--- src/rtl/sram_stream_pkg.sv ---
// Shared types for the SRAM FIFO drain path: controller state encoding and skid depth.
package sram_stream_pkg;

  typedef enum logic [1:0] {
    IDLE   = 2'd0,
    RUN    = 2'd1,
    FINISH = 2'd2
  } state_e;

  localparam int SKID_DEPTH = 2;

endpackage

--- src/rtl/skid_fifo2.sv ---
// Two-entry register FIFO that absorbs the one-cycle read latency of the upstream SRAM FIFO.
// Head always lives in slot0 so the output is a plain register.
module skid_fifo2
  import sram_stream_pkg::*;
#(
  parameter int BITS = 12
) (
  input  logic            clk,
  input  logic            rst_n,
  input  logic            push_i,
  input  logic [BITS-1:0] push_data_i,
  input  logic            pop_i,
  output logic [1:0]      occ_o,
  output logic [BITS-1:0] head_o
);

  logic [1:0]      occ_q, occ_d;
  logic [BITS-1:0] slot0_q, slot0_d;
  logic [BITS-1:0] slot1_q, slot1_d;
  logic            pop_ok, push_ok;

  always_comb begin
    pop_ok  = pop_i && (occ_q != 2'd0);
    push_ok = push_i && ((occ_q != 2'(SKID_DEPTH)) || pop_ok);
    occ_d   = occ_q;
    slot0_d = slot0_q;
    slot1_d = slot1_q;
    // NOTE: blocking assignments in combinational logic let the push step see the post-pop occupancy.
    if (pop_ok) begin
      slot0_d = slot1_q;
      occ_d   = occ_q - 2'd1;
    end
    if (push_ok) begin
      if (occ_d == 2'd0) slot0_d = push_data_i;
      else               slot1_d = push_data_i;
      occ_d = occ_d + 2'd1;
    end
  end

  // NOTE: non-blocking assignments for all state so every register samples pre-edge values.
  always_ff @(posedge clk) begin
    if (!rst_n) begin
      occ_q   <= 2'd0;
      // NOTE: the data slots are reset too, so the output word reads zero straight after reset.
      slot0_q <= '0;
      slot1_q <= '0;
    end else begin
      occ_q   <= occ_d;
      slot0_q <= slot0_d;
      slot1_q <= slot1_d;
    end
  end

  assign occ_o  = occ_q;
  assign head_o = slot0_q;

endmodule

--- src/rtl/sram_drain_ctrl.sv ---
// Drains the mySRAM word FIFO into a valid/ready stream with burst framing,
// a running accepted-word count and a sticky overflow flag.
module sram_drain_ctrl
  import sram_stream_pkg::*;
#(
  parameter int BITS      = 12,
  parameter int BURST_LEN = 4,
  parameter int CNT_W     = 16
) (
  input  logic             clk,
  input  logic             rst_n,
  input  logic             en,
  input  logic             fifo_ready,
  input  logic             fifo_overflow,
  input  logic [BITS-1:0]  fifo_data,
  output logic             fifo_read,
  output logic             m_valid,
  output logic [BITS-1:0]  m_data,
  output logic             m_last,
  input  logic             m_ready,
  input  logic             ovf_clr,
  output logic             ovf_sticky,
  output logic             busy,
  output logic [CNT_W-1:0] word_cnt
);

  localparam int BEAT_W = (BURST_LEN > 1) ? $clog2(BURST_LEN) : 1;
  localparam int CW     = BEAT_W + 2;
  localparam logic [BEAT_W-1:0] LAST_BEAT = BEAT_W'(BURST_LEN - 1);

  state_e            state_q;
  logic              inflight_q;
  logic [BEAT_W-1:0] beat_q, beat_d;
  logic [CNT_W-1:0]  word_cnt_q, word_cnt_d;
  logic              ovf_q, ovf_d;

  logic [1:0]        occ;
  logic [BITS-1:0]   head;
  logic              pop, last_beat, wrap;
  logic              credit_ok, wind_ok;
  logic [CW-1:0]     committed, words_left;

  skid_fifo2 #(.BITS(BITS)) u_skid (
    .clk         (clk),
    .rst_n       (rst_n),
    .push_i      (inflight_q),
    .push_data_i (fifo_data),
    .pop_i       (pop),
    .occ_o       (occ),
    .head_o      (head)
  );

  assign m_valid   = (occ != 2'd0);
  assign m_data    = head;
  assign pop       = m_valid & m_ready;
  assign last_beat = (beat_q == LAST_BEAT);
  assign m_last    = m_valid & last_beat;
  assign wrap      = pop & last_beat;

  always_comb begin
    // Words already owed to the skid: stored plus the one arriving from the FIFO.
    committed  = CW'(occ) + CW'(inflight_q);
    words_left = CW'(BURST_LEN) - CW'(beat_q);
    credit_ok  = committed < (CW'(2) + CW'(pop));
    // With en low, only fetch what is still needed to close the current burst.
    wind_ok    = (beat_q != '0) && (committed < words_left);
    fifo_read  = rst_n & fifo_ready & (state_q != IDLE) & credit_ok & (en | wind_ok);

    beat_d = beat_q;
    if (pop) beat_d = last_beat ? '0 : beat_q + BEAT_W'(1);
    word_cnt_d = word_cnt_q + CNT_W'(pop);
    ovf_d      = fifo_overflow | (ovf_q & ~ovf_clr);
  end

  always_ff @(posedge clk) begin
    if (!rst_n) begin
      state_q    <= IDLE;
      inflight_q <= 1'b0;
      beat_q     <= '0;
      word_cnt_q <= '0;
      ovf_q      <= 1'b0;
    end else begin
      inflight_q <= fifo_read;
      beat_q     <= beat_d;
      word_cnt_q <= word_cnt_d;
      ovf_q      <= ovf_d;
      unique case (state_q)
        IDLE:    if (en) state_q <= RUN;
        RUN:     if (!en) state_q <= (beat_d == '0) ? IDLE : FINISH;
        FINISH: begin
          if (en)        state_q <= RUN;
          else if (wrap) state_q <= IDLE;
        end
        default: state_q <= IDLE;
      endcase
    end
  end

  assign busy       = (state_q != IDLE) | m_valid | inflight_q;
  assign ovf_sticky = ovf_q;
  assign word_cnt   = word_cnt_q;

endmodule

--- config.mk ---
export PLATFORM = asap7
export DESIGN_NAME = sram_drain_ctrl
export DESIGN_NICKNAME = d
export VERILOG_FILES = /design/src/rtl/sram_stream_pkg.sv /design/src/rtl/skid_fifo2.sv /design/src/rtl/sram_drain_ctrl.sv
export SDC_FILE = /design/constraint.sdc
export NUM_CORES = 1
export LEC_CHECK = 0
export BUFFER_PORTS_ARGS = -buffer_cell BUFx2_ASAP7_75t_R
export CORE_MARGIN = 1
export CORE_UTILIZATION = 40
export CORNER = TC
export CTS_CLUSTER_DIAMETER = 50
export CTS_CLUSTER_SIZE = 12
export DETAILED_ROUTE_END_ITERATION = 16
export PLACE_DENSITY = 0.7
export SETUP_SLACK_MARGIN = 15.0
export SLEW_MARGIN = 20
export SYNTH_ARGS = -nofsm -noshare
export SYNTH_HDL_FRONTEND = slang
export SYNTH_HIERARCHICAL = 1
export SYNTH_MINIMUM_KEEP_SIZE = 0
export SYNTH_SLANG_ARGS = --single-unit
--- constraint.sdc ---
# times in ps, capacitances in fF
create_clock -name clk -period 700 [get_ports clk]
set_input_delay 105 -clock clk [delete_from_list [all_inputs] [get_ports clk]]
set_output_delay 105 -clock clk [all_outputs]
set_load 0.5 [all_outputs]
-- Word level (Yosys, flattened, before mapping)
Index checks and enable logic that the tools add are counted.
- flip-flop bits (word level): 48
- output and inout port bits: 33
- logic and storage cells: 63
- multiplexer cells: 13
- reduce and logical (&&, ||, !) cells: 12
- add/sub/neg operators: 7
- bitwise gates (word level): 14
- eq/ne operators: 7
- magnitude comparators: 2
- operators by type and width (kind ; count):
    $mux 12 ; 3
    $mux 2 ; 9
    $add 16x1->16 ; 1
    $and 1x1->1 ; 8
    $logic_not 2->1 ; 3
    $ne 2x2->1 const B ; 3
    $pmux 2 s3 ; 1
    $reduce_bool 2->1 ; 3
    $add 2x1->2 const B ; 2
    $eq 2x2->1 const B ; 2
    $lt 3x4->1 ; 1
    $or 1x1->1 ; 4
    $sub 3x2->4 const A ; 1
    $add 2x1->3 ; 1
    $add 2x1->3 const A ; 1
    $logic_and 1x1->1 ; 3
    $lt 3x3->1 ; 1
    $ne 3x3->1 const B ; 1
    $reduce_and 3->1 ; 1
    $eq 2x1->1 const B ; 1
    $not 1->1 ; 2
    $reduce_and 2->1 ; 1
    $sub 2x1->2 const B ; 1
    $logic_or 1x1->1 ; 1

-- Depth between registers and ports, before layout
Gate-level depths: netlist (run 1).
- depth in word-level cells: 7
- depth in mapped cells: 10
- depth with buffers taken out: 7

-- Hierarchy
The synthesis (run 1) kept the hierarchy.
- by module, submodules not included (module ; area each (um^2) ; instances ; cells an instance):
    skid_fifo2 ; 19.085 ; 1 ; 141
    sram_drain_ctrl ; 16.621 ; 1 ; 136

-- Worst setup path before layout (run 1)
No wires, ideal clock.
- kind: flip-flop to flip-flop
- from: register u_skid.occ_q[1], in the netlist u_skid/occ_o[1]
- to: register u_skid.slot1_q[10]
- buffers on the path: 2
- stages on the path, launching flop included: 9
- arrival: 289.8 ps
- slack: 390.1 ps
- path through: DFFHQNx1 INVx1 OAI21x1 INVx1 BUFx6f INVx4 AO211x2 BUFx3 OA211x2
- word-level cells in the longest chain between the ends: 7
- elaborated cells between the ends (all ways): 11
- ends and longest elaborated chain (element ; line ; text):
    start, declared ; skid_fifo2.sv:17 ; logic [1:0] occ_q, occ_d;
    start signal, assigned ; skid_fifo2.sv:43 ; occ_q <= 2'd0;
    start signal, assigned ; skid_fifo2.sv:48 ; occ_q <= occ_d;
    $reduce_bool 2->1 * ; sram_drain_ctrl.sv:53 ; assign m_valid = (occ != 2'd0);
    $and 1x1->1 * ; sram_drain_ctrl.sv:55 ; assign pop = m_valid & m_ready;
    named net pop ; sram_drain_ctrl.sv:39 ; logic pop, last_beat, wrap;
    $logic_and 1x1->1 * ; skid_fifo2.sv:23 ; pop_ok = pop_i && (occ_q != 2'd0);
    $mux 2 ; skid_fifo2.sv:29 ; if (pop_ok) begin
    $logic_not 2->1 ; skid_fifo2.sv:34 ; if (occ_d == 2'd0) slot0_d = push_data_i;
    $not 1->1 (no source line) ; -- ;
    $reduce_and 2->1 (no source line) * ; -- ;
    end signal, assigned ; skid_fifo2.sv:50 ; slot1_q <= slot1_d;
    end, declared ; skid_fifo2.sv:19 ; logic [BITS-1:0] slot1_q, slot1_d;
The timed path passes the listed nets; every way through them passes the cells marked *.
A chain may end at the register's enable or synchronous reset.

-- Worst setup path in the final report (run 1)
- from: register u_skid.occ_q[0], in the netlist u_skid/occ_o[0]
- to: register u_skid.slot0_q[10], in the netlist u_skid/head_o[10]
- word-level cells in the longest chain between the ends: 7
- elaborated cells between the ends (all ways): 12
- ends and longest elaborated chain (element ; line ; text):
    $reduce_bool 2->1 * ; sram_drain_ctrl.sv:53 ;
    $and 1x1->1 * ; sram_drain_ctrl.sv:55 ;
    named net pop ; sram_drain_ctrl.sv:39 ;
    $logic_and 1x1->1 * ; skid_fifo2.sv:23 ;
    $mux 2 ; skid_fifo2.sv:29 ;
    $logic_not 2->1 ; skid_fifo2.sv:34 ;
    $mux 12 ; skid_fifo2.sv:34 ;
    $mux 12 * ; skid_fifo2.sv:33 ; if (push_ok) begin
    end signal, assigned ; skid_fifo2.sv:49 ; slot0_q <= slot0_d;
    end, declared ; skid_fifo2.sv:18 ; logic [BITS-1:0] slot0_q, slot0_d;
Marked as above.

==> metrics.yaml, run 1 <==
place:
  pre_cts_ws_ps: 227
  gp_congestion: 0.513
  io_buffers: 51
  dp_hpwl_um: 440
synthesis:
  synth_cell_types: 31
  ys_seq_area_frac: 0.392
  synth_fp_nets: 296
  synth_top_cell_by_area: "DFFHQNx1"
  yosys-top-cells-area: "DFFHQNx1, AOI211x1, AND3x1, OA211x2, AND2x2"
  yosys_register_bits: 48
  synth_area_sq_um: 35.7
  yosysTopAreaCellShare: 0.392
  yosys_warnings: 33
  synth_cells: 277
  avgSynthCellArea_sq_um: 0.129
sta:
  slew_headroom: 0.469
  hold_violations: 0
  worst_slack_ps: 218
  fmax_ghz: 2.07
  fin_crit_sh: 0.689
  slew_violations: 0
  timing.final.crit_period_ps: 482
  finalSetupTns_ps: 0
  tightestPinTransition_ps: 170
  worst_clock_skew_ps: 5.45
  setup-violations-final: 0
  rsz0062_at_grt: "no"
power_and_ir_drop:
  ir_drop_mv: 1.01
  powerDensity_nw_per_um2: 3270
  finalPower_w: 0.000133
  p_leak_nw: 39.6
flow_run:
  cap_violations: 0
die:
  die_area_sq_um: 131
  start_util: 0.414
  rows: 34
  core_sq_um: 86.3
  io_pins: 52
  die_w_um: 11.4
  die_h_um: 11.4
worst_setup_path:
  required_ps: 758
  reg2reg_depth: 6
  cp.depth: 6
  crit_type: "flop to flop"
  cpMostUsedCell: "INVx1"
  worst-r2r-setup-slack_ps: 218
  critPathLaunchType: "flop"
  crit_family: "compound AO/OA/AOI/OAI gates"
  slowest_delay_ps: 111
  timing.rr.start: "u_skid/occ_o[0]"
  cp_max_fo: 21
  cp_slowest_cell: "NAND2x1"
  timing.rr.end: "u_skid/head_o[10]"
  crit_path_end: "u_skid/head_o[10]"
  crit_chain: "INVx1 > OAI21x1 > INVx1 > NAND2x1 > AOI211x1 > OA21x2"
  end_kind: "flop"
  cp.arrival_ps: 540
  cp-startpoint: "u_skid/occ_o[0]"
  worst-path-buf-inv: 2
route:
  drtIter0Drc: 51
  drc_errors: 0
  viasPerCell: 6.38
  wl_um: 621
  vias: 2477
  drt-wirelength-per-cell_um: 1.60
  antenna_left: 0
  dr.pass1.iters: 4
min_path:
  hp-start: "fifo_overflow"
  hp-class: "input pin to flop"
clock_tree:
  hold_buffers: 0
  ctsResizeCount: 0
  clock_latency_ps: 57
  cts_buffers: 5
  cts_setup_buffers: 0
  clock_sinks: 48
  clk_path_buf_depth: 2
  cts_tree: "done"
  cts.htree.levels: 2
  clk_pin_slew_worst_paths_ps: 42
  clock-root-buffer: "BUFx2"
global_route:
  gr-usage-all-layers: 0.0581
  grt-ovfl-total: 0
  grt_pass1_vias: 2375
  grt_max_degree: 49
  grt_pass1_wl_um: 1040
final_layout:
  final_nets: 338
  diodes: 0
  drive_above_1_share: 0.413
  fin_util: 0.469
  area_growth_pct: 13.4
outcome:
  outcome: "finished clean"
[routing by layer]
metal | wire, um | track usage
M2 | 258 | 0.126
M3 | 291 | 0.115
M4 | 36 | 0.0141
M5 | 35 | 0.0283
M6 | 0 | 0
M7 | 0 | 0
[placed cells by master, fill, tap and decap left out, types with 9 or more instances in the layout]
| cell | n |
|---|---|
| BUFx2 | 57 |
| DFFHQNx1 | 48 |
| INVx1 | 38 |
| AND3x1 | 23 |
| AND2x2 | 21 |
| NAND2x1 | 20 |
| OA21x2 | 18 |
| OA211x2 | 16 |
| OR3x1 | 14 |
| AOI211x1 | 12 |
| OAI21x1 | 9 |
[power by group]
part	internal, W	switching (W)
Clock	0.0000153	0.0000262
Combinational	0.00000439	0.00000450
Sequential	0.0000815	0.000000730
Total	0.000101	0.0000314
[cell type report]
class,count,area [sq um]
clock buffer,7,0.642
clock inverter,1,0.0729
fill,453,45.8
inverter,39,1.75
multi-input combinational,174,18.3
sequential,48,14.0
tap,68,1.98
timing repair buffer,51,3.72
[worst min-delay path by stage]
stage               cells past startpoint  slack [ps]           end
floorplan                               2          66  word_cnt[15]
global placement                        2          68  word_cnt[15]
detailed placement                      2          69  word_cnt[15]
CTS                                     2          64    ovf_sticky
global route                            2          62    ovf_sticky
finish                                  2          66    ovf_sticky
[cell usage after synthesis]
library cell  count
OR4x2             1
AO21x1            6
AND3x2            4
BUFx3             6
OR3x1            14
BUFx12f           1
INVx1            38
XNOR2x2           3
NAND2x2           1
OR4x1             5
NOR2x1            3
AOI211x1         12
BUFx4f            1
NOR3x1            2
XNOR2x1           1
OA211x2          16
AND4x1            2
AOI21x1           2
NAND2x1          20
AND3x1           23
AND2x2           21
BUFx6f            2
OR5x1             3
OAI21x1           9
DFFHQNx1         48
INVx4             1
XOR2x2            1
BUFx2             6
OR2x2             6
AO211x2           1
OA21x2           18
[registers in the layout, summed over array words and instances, names as in the netlist]
signal,flops
ovf_sticky,1
u_skid/slot1_q,12
u_skid/occ_o,2
u_skid/head_o,12
beat_q,2
state_q,2
inflight_q,1
word_cnt,16
[cells by family (layout without fill, tap and decap cells)]
| kind of cell | Yosys count | count (layout) | share of synthesized area |
|---|---|---|---|
| xor+xnor | 5 | 5 | 0.0229 |
| buf+inv | 55 | 98 | 0.0947 |
| flops | 48 | 48 | 0.392 |
| simple gates | 105 | 105 | 0.271 |
| compound gates | 64 | 64 | 0.220 |
[per-stage QoR]
stage | hold slack (ps) | cells | area [sq um]
6_report | 65.8 | 388 | 40.5
5_1_grt | 61.6 | 388 | 40.5
2_1_floorplan | 66.2 | 277 | 35.7
4_1_cts | 63.6 | 388 | 40.5
3_5_place_dp | 69.3 | 380 | 39.8
3_3_place_gp | 68.2 | 380 | 39.8
No activity file was read; power rests on OpenSTA's default activity.
==> inputs of run 2 (changes only) <==
--- a/config.mk
+++ b/config.mk
@@ -5,6 +5,7 @@
 export SDC_FILE = /design/constraint.sdc
 export NUM_CORES = 1
 export LEC_CHECK = 0
+export ABC_AREA = 1
 export BUFFER_PORTS_ARGS = -buffer_cell BUFx2_ASAP7_75t_R
 export CORE_MARGIN = 1
 export CORE_UTILIZATION = 40
@@ -12,7 +13,7 @@
 export CTS_CLUSTER_DIAMETER = 50
 export CTS_CLUSTER_SIZE = 12
 export DETAILED_ROUTE_END_ITERATION = 16
-export PLACE_DENSITY = 0.7
+export PLACE_DENSITY = 0.71
 export SETUP_SLACK_MARGIN = 15.0
 export SLEW_MARGIN = 20
 export SYNTH_ARGS = -nofsm -noshare
==> constraint.sdc (replaced) <==
# times in ps, capacitances in fF
create_clock -name clk -period 410 [get_ports clk]
set_input_delay 61.5 -clock clk [delete_from_list [all_inputs] [get_ports clk]]
set_output_delay 61.5 -clock clk [all_outputs]
set_load 0.5 [all_outputs]
==> run 2 against run 1 <==
Global-route usage rose by 0.21 points. Sequential cell count did not move. Total power rose by 77%. Register-to-register slack got worse by 150 ps. Clock skew rose by 0.91 ps. Largest cell class unchanged. Synthesized cell count rose by 35%. Clock power rose by 71%. Hold slack got worse by 47 ps. Clock-buffer cell count did not move.
==> metrics.yaml, run 2 <==
outcome:
  outcome: "finished clean"  # unchanged
global_route:
  grt_pass1_wl_um: 1290  # was 1040 um
  gr-usage-all-layers: 0.0602  # was 0.0581
  grt_pass1_vias: 2841  # was 2375
  grt_max_degree: 25  # was 49
  grt-ovfl-total: 0  # unchanged
synthesis:
  ys_seq_area_frac: 0.312  # was 0.392
  yosys_register_bits: 48  # unchanged
  synth_cell_types: 27  # was 31
  synth_area_sq_um: 44.8  # was 35.7 sq um
  synth_cells: 374  # was 277
  yosys-top-cells-area: "DFFHQNx1, NOR2x1, NAND3x1, AOI21x1, INVx1"  # was DFFHQNx1, AOI211x1, AND3x1, OA211x2, AND2x2
  yosysMostFrequentCell: "INVx1"  # was DFFHQNx1
  ys_top_cells_by_count: "INVx1, NOR2x1, DFFHQNx1"  # was DFFHQNx1, INVx1, AND3x1
  synth_top_cell_by_area: "DFFHQNx1"  # unchanged
  yosysTopAreaCellShare: 0.312  # was 0.392
  yosys_warnings: 33  # unchanged
  synth_fp_nets: 393  # was 296
  avgSynthCellArea_sq_um: 0.120  # was 0.129 sq um
  synthFlopType: "DFFHQNx1"  # unchanged
  ys_async_sr_fraction: 0  # unchanged
worst_setup_path:
  cp_slowest_cell: "DFFHQNx1"  # was NAND2x1
  crit_type: "flop to primary output"  # was flop to flop
  worst-r2r-setup-slack_ps: 70  # was 218 ps
  cp.arrival_ps: 305  # was 540 ps
  worst-path-buf-inv: 3  # was 2
  required_ps: 349  # was 758 ps
  cp_max_fo: 6  # was 21
  crit_family: "flip-flops"  # was compound AO/OA/AOI/OAI gates
  end_kind: "primary output"  # was flop
  slowest_delay_ps: 83  # was 111 ps
  critPathLaunchType: "flop"  # unchanged
  crit_chain: "INVx1 > OAI21x1 > INVx1 > OA21x2 > OAI21x1 > NOR2x1 > AND2x2 > BUFx2"  # was INVx1 > OAI21x1 > INVx1 > NAND2x1 > AOI211x1 > OA21x2
flow_run:
  cap_violations: 0  # unchanged
place:
  dp_hpwl_um: 595  # was 440 um
  gp_congestion: 0.545  # was 0.513
  io_buffers: 51  # unchanged
route:
  drt-wirelength-per-cell_um: 1.53  # was 1.60 um
  wl_m2_um: 311  # was 258 um
  vias: 2960  # was 2477
  drtIter0Drc: 50  # was 51
  viasPerCell: 5.93  # was 6.38
  dr_wl_m3_um: 374  # was 291 um
  antenna_left: 0  # unchanged
  dr.pass1.iters: 4  # unchanged
  dr_wl_m4_um: 56  # was 36 um
  wl_um: 762  # was 621 um
  drc_errors: 0  # unchanged
sta:
  hold_violations: 0  # unchanged
  fmax_ghz: 2.73
  fin_crit_sh: 0.893
  tightestPinTransition_ps: 153  # was 170 ps
  rsz0062_at_grt: "no"  # unchanged
  slew_headroom: 0.522  # was 0.469
  worst_clock_skew_ps: 6.36  # was 5.45 ps
  slew_violations: 0  # unchanged
  setup-violations-final: 0  # unchanged
  timing.final.crit_period_ps: 366
  finalSetupTns_ps: 0  # unchanged
clock_tree:
  cts.htree.levels: 2  # unchanged
  cts_buffers: 5  # unchanged
  clk_pin_slew_worst_paths_ps: 45  # was 42 ps
  clock_sinks: 48  # unchanged
  clock-root-buffer: "BUFx2"  # unchanged
  clk_path_buf_depth: 2  # unchanged
  cts_tree: "done"  # unchanged
  hold_buffers: 0  # unchanged
  ctsResizeCount: 0  # unchanged
  clock_latency_ps: 57  # about the same
power_and_ir_drop:
  finalPower_w: 0.000235  # was 0.000133 W
  powerDensity_nw_per_um2: 4650  # was 3270 nW/um^2
  p_leak_nw: 43.5  # was 39.6 nW
  ir_drop_mv: 2.24  # was 1.01 mV
die:
  io_pins: 52  # unchanged
  die_area_sq_um: 158  # was 131 sq um
  die_h_um: 12.6  # was 11.4 um
  start_util: 0.415  # was 0.414
  die_w_um: 12.6  # was 11.4 um
  core_sq_um: 108  # was 86.3 sq um
  rows: 38  # was 34
final_layout:
  fillCellCount: 558  # was 453
  largest_reg_flops: 16  # unchanged
  final_common_cell: "INVx1"  # was BUFx2
  final_cell_mix: "INVx1, NOR2x1, BUFx2"  # was BUFx2, DFFHQNx1, INVx1
  drive_above_1_share: 0.239  # was 0.413
  final_nets: 441  # was 338
  diodes: 0  # unchanged
  area_growth_pct: 12.5  # was 13.4%
min_path:
  hp-class: "input pin to flop"  # unchanged
## run 2: final timing paths
path,start,to,cells after the start
worst max register to register,u_skid/occ_o[1],u_skid/head_o[3],8
worst min register to register,word_cnt[5],word_cnt[5],1
worst max-delay path,u_skid/occ_o[1],fifo_read,8
worst min-delay path,fifo_overflow,ovf_sticky,2
## run 2: worst reg2reg max path, stage by stage (launching register included)
cell	delay [ps]
DFFHQNx1	83
INVx1	36
OAI21x1	22
INVx1	18
OAI21x1	29
NOR2x2	47
NOR2x2	55
NAND2x1	23
AOI21x1	14
## run 2: stage by stage
stage | cells | utilization | setup slack [ps] | hold slack [ps] | cell area [sq um]
after floorplan | 374 | - | 63.5 | 61.5 | 44.8
final | 499 | 0.467 | 43.9 | 18.6 | 50.5
after global placement | 490 | 0.460 | 27.5 | 64.9 | 49.7
after global routing | 499 | 0.467 | 25.0 | 15.3 | 50.5
after detailed placement | 490 | 0.460 | 18.6 | 64.6 | 49.7
after CTS | 499 | 0.467 | 42.0 | 18.2 | 50.5
## run 2: cell type report
type,count,area (sq um),share of cell area
Tap cell,76,2.22,0.0439
Inverter,73,3.22,0.0638
Clock inverter,1,0.0729,0.00144
Timing Repair Buffer,59,4.42,0.0875
Sequential cell,48,14.0,0.277
Clock buffer,7,0.642,0.0127
Multi-Input combinational cell,235,25.9,0.513
## run 2: kinds of logic after synthesis
group                     share of synthesized area
and+or+nand+nor                               0.387
DFF                                           0.312
buffers and inverters                         0.110
AOI/OAI and AO/OA                             0.184
xor gates and xnor gates                    0.00715
## run 2: timing repair
action / in CTS / in global routing
hold endpoints to repair: 0 / 0
setup buffers: 1 / 0
endpoints found under the setup margin: 1 / 0
## run 2: per-layer routing
layer  GRT usage  part of all wire  vias to the layer above
M1             -                 -                     1256
M5        0.0125             0.026                        0
M3         0.123              0.49                      122
M6             0                 0                        0
M2         0.135              0.41                     1551
M7             0                 0                        -
M4        0.0219             0.073                       31
## run 2: power by group
group | leakage (nW) | total [W] | internal (W) | switching [W]
Sequential | 10.5 | 0.000140 | 0.000139 | 0.00000115
Clock | 0.793 | 0.0000710 | 0.0000261 | 0.0000449
Combinational | 32.2 | 0.0000239 | 0.00000841 | 0.0000155
Total | 43.5 | 0.000235 | 0.000173 | 0.0000615
==> inputs of run 3 (changes only) <==
--- a/config.mk
+++ b/config.mk
@@ -5,7 +5,6 @@
 export SDC_FILE = /design/constraint.sdc
 export NUM_CORES = 1
 export LEC_CHECK = 0
-export ABC_AREA = 1
 export BUFFER_PORTS_ARGS = -buffer_cell BUFx2_ASAP7_75t_R
 export CORE_MARGIN = 1
 export CORE_UTILIZATION = 40
@@ -13,7 +12,7 @@
 export CTS_CLUSTER_DIAMETER = 50
 export CTS_CLUSTER_SIZE = 12
 export DETAILED_ROUTE_END_ITERATION = 16
-export PLACE_DENSITY = 0.71
+export PLACE_DENSITY = 0.72
 export SETUP_SLACK_MARGIN = 15.0
 export SLEW_MARGIN = 20
 export SYNTH_ARGS = -nofsm -noshare
==> run 3 against run 2 <==
Design area is 19% lower. Cell count is 22% lower. Via count is 18% lower. Routed wire length is 19% lower. Sequential share of layout area is 6.4 points higher. Critical path type is now flop to flop. Critical endpoint is now u_skid/slot1_q[5].
==> metrics.yaml, run 3 (synthesis results as in run 1) <==
outcome:
  outcome: "finished clean"  # unchanged
clock_tree:
  clock-root-buffer: "BUFx2"  # unchanged
  cts_buffers: 5  # unchanged
  cts.htree.levels: 2  # unchanged
  ctsResizeCount: 0  # unchanged
  cts_tree: "done"  # unchanged
  clock_latency_ps: 57  # about the same
  clock_sinks: 48  # unchanged
  cts_setup_buffers: 0  # was 1
  hold_buffers: 0  # unchanged
  clk_path_buf_depth: 2  # unchanged
  clk_pin_slew_worst_paths_ps: 41  # was 45 ps
power_and_ir_drop:
  combPwrFrac: 0.066  # was 0.102
  p_int_w: 0.000184  # was 0.000173 W
  seq_power_share: 0.592  # was 0.596
  p_sw_w: 0.0000531  # was 0.0000615 W
  ir_drop_mv: 1.47  # was 2.24 mV
  p_leak_nw: 40.4  # was 43.5 nW
  power_frac_clock: 0.343  # was 0.302
  powerDensity_nw_per_um2: 5790  # was 4650 nW/um^2
  p_sw_frac: 0.224  # was 0.262
final_layout:
  drive_above_1_share: 0.421  # was 0.239
  final_nets: 341  # was 441
  diodes: 0  # unchanged
  final_cell_mix: "BUFx2, DFFHQNx1, INVx1"  # was INVx1, NOR2x1, BUFx2
  area_growth_pct: 14.8  # was 12.5%
  final_common_cell: "BUFx2"  # was INVx1
  fin_util: 0.475  # was 0.467
  fillCellCount: 459  # was 558
  largest_reg_flops: 16  # unchanged
die:
  die_w_um: 11.4  # was 12.6 um
  start_util: 0.414  # was 0.415
  core_sq_um: 86.3  # was 108 sq um
  die_h_um: 11.4  # was 12.6 um
  die_area_sq_um: 131  # was 158 sq um
  rows: 34  # was 38
  io_pins: 52  # unchanged
worst_setup_path:
  reg2reg_depth: 7  # was 8
  required_ps: 452  # was 349 ps
  cp_max_fo: 24  # was 6
  cp-startpoint: "u_skid/occ_o[0]"  # was u_skid/occ_o[1]
  end_kind: "flop"  # was primary output
  cp.arrival_ps: 405  # was 305 ps
  crit_path_end: "u_skid/slot1_q[5]"  # was fifo_read
  critPathLaunchType: "flop"  # unchanged
  worst-r2r-setup-slack_ps: 47  # was 70 ps
  timing.rr.end: "u_skid/slot1_q[5]"  # was u_skid/head_o[3]
  timing.rr.start: "u_skid/occ_o[0]"  # was u_skid/occ_o[1]
  crit_type: "flop to flop"  # was flop to primary output
route:
  dr_wl_m3_um: 296  # was 374 um
  drtIter0Drc: 48  # was 50
  antenna_left: 0  # unchanged
  wl_um: 619  # was 762 um
  drc_errors: 0  # unchanged
  drt-wirelength-per-cell_um: 1.58  # was 1.53 um
  viasPerCell: 6.22  # was 5.93
  dr.pass1.iters: 2  # was 4
  dr_wl_m4_um: 30  # was 56 um
  vias: 2432  # was 2960
  wl_m2_um: 256  # was 311 um
flow_run:
  cap_violations: 0  # unchanged
sta:
  finalSetupTns_ps: 0  # unchanged
  worst_clock_skew_ps: 5.81  # was 6.36 ps
  rsz0062_at_grt: "no"  # unchanged
  slew_violations: 0  # unchanged
  hold_violations: 0  # unchanged
  tightestPinTransition_ps: 107  # was 153 ps
  slew_headroom: 0.665  # was 0.522
  timing.final.crit_period_ps: 363  # was 366 ps
  fmax_ghz: 2.76  # was 2.73 GHz
  setup-violations-final: 0  # unchanged
  fin_crit_sh: 0.885  # was 0.893
global_route:
  grt_max_degree: 29  # was 25
  grt_pass1_wl_um: 1050  # was 1290 um
  grt_pass1_vias: 2406  # was 2841
  grt-ovfl-total: 0  # unchanged
  gr-usage-all-layers: 0.0588  # was 0.0602
place:
  dp_hpwl_um: 454  # was 595 um
  gp_congestion: 0.527  # was 0.545
  io_buffers: 51  # unchanged
min_path:
  hp-class: "input pin to flop"  # unchanged
[run 3: cell types whose count changed in the layout (fill, tap and decap cells not counted), moves of 13 or more]
cell	delta
AND3x1	+15
AOI21x1	-29
INVx1	-34
NAND3x1	-28
NOR2x1	-55
OA211x2	+15
OAI21x1	-13
OR3x1	+13
[run 3: metrics by stage]
step	setup slack (ps)	total power (W)	std cells	area [sq um]	hold slack [ps]
5_1_grt	31.1	0.000244	391	41.0	18.0
4_1_cts	32.9	0.000239	391	40.9	20.8
3_5_place_dp	36.9	0.000162	383	40.0	68.9
3_3_place_gp	44.3	0.000162	383	40.0	68.1
2_1_floorplan	100	0.000157	277	35.7	66.2
6_report	47.0	0.000237	391	41.0	22.8
[run 3: cell type report]
cell class / instances / area [sq um] / share of cell area
clock buffers: 8 / 0.889 / 0.0217
inverters: 39 / 1.75 / 0.0427
multi-input cells: 174 / 18.4 / 0.449
flip-flops and latches: 48 / 14.0 / 0.342
well taps: 68 / 1.98 / 0.0484
repair buffers: 54 / 3.98 / 0.0971
[run 3: worst max-delay path, stage by stage (launching register included)]
cell and delay [ps]:
DFFHQNx1 87, INVx1 41, OAI21x1 22, INVx1 45
AND2x2 39, AO211x2 58, NAND2x1 24, OA211x2 29
[run 3: worst min path at each step]
stage,startpoint,end,cells past startpoint
after floorplan,word_cnt[15],word_cnt[15],2
after global placement,word_cnt[15],word_cnt[15],2
after detailed placement,word_cnt[15],word_cnt[15],2
after CTS,fifo_overflow,ovf_sticky,2
after global routing,fifo_overflow,ovf_sticky,2
final,fifo_overflow,ovf_sticky,2
[run 3: power groups by stage]
stage	sequential [W]	clock, W	combinational [W]
after global routing	0.000140	0.0000867	0.0000165
after CTS	0.000140	0.0000828	0.0000157
after detailed placement	0.000147	0	0.0000156
after global placement	0.000147	0	0.0000156
after floorplan	0.000146	0	0.0000103
final	0.000140	0.0000813	0.0000156
[run 3: per-layer routing]
layer / GRT usage / share of wire
M2: 0.126 / 0.41
M3: 0.119 / 0.48
M4: 0.0144 / 0.048
M5: 0.0274 / 0.058
M6: 0 / 0
M7: 0 / 0
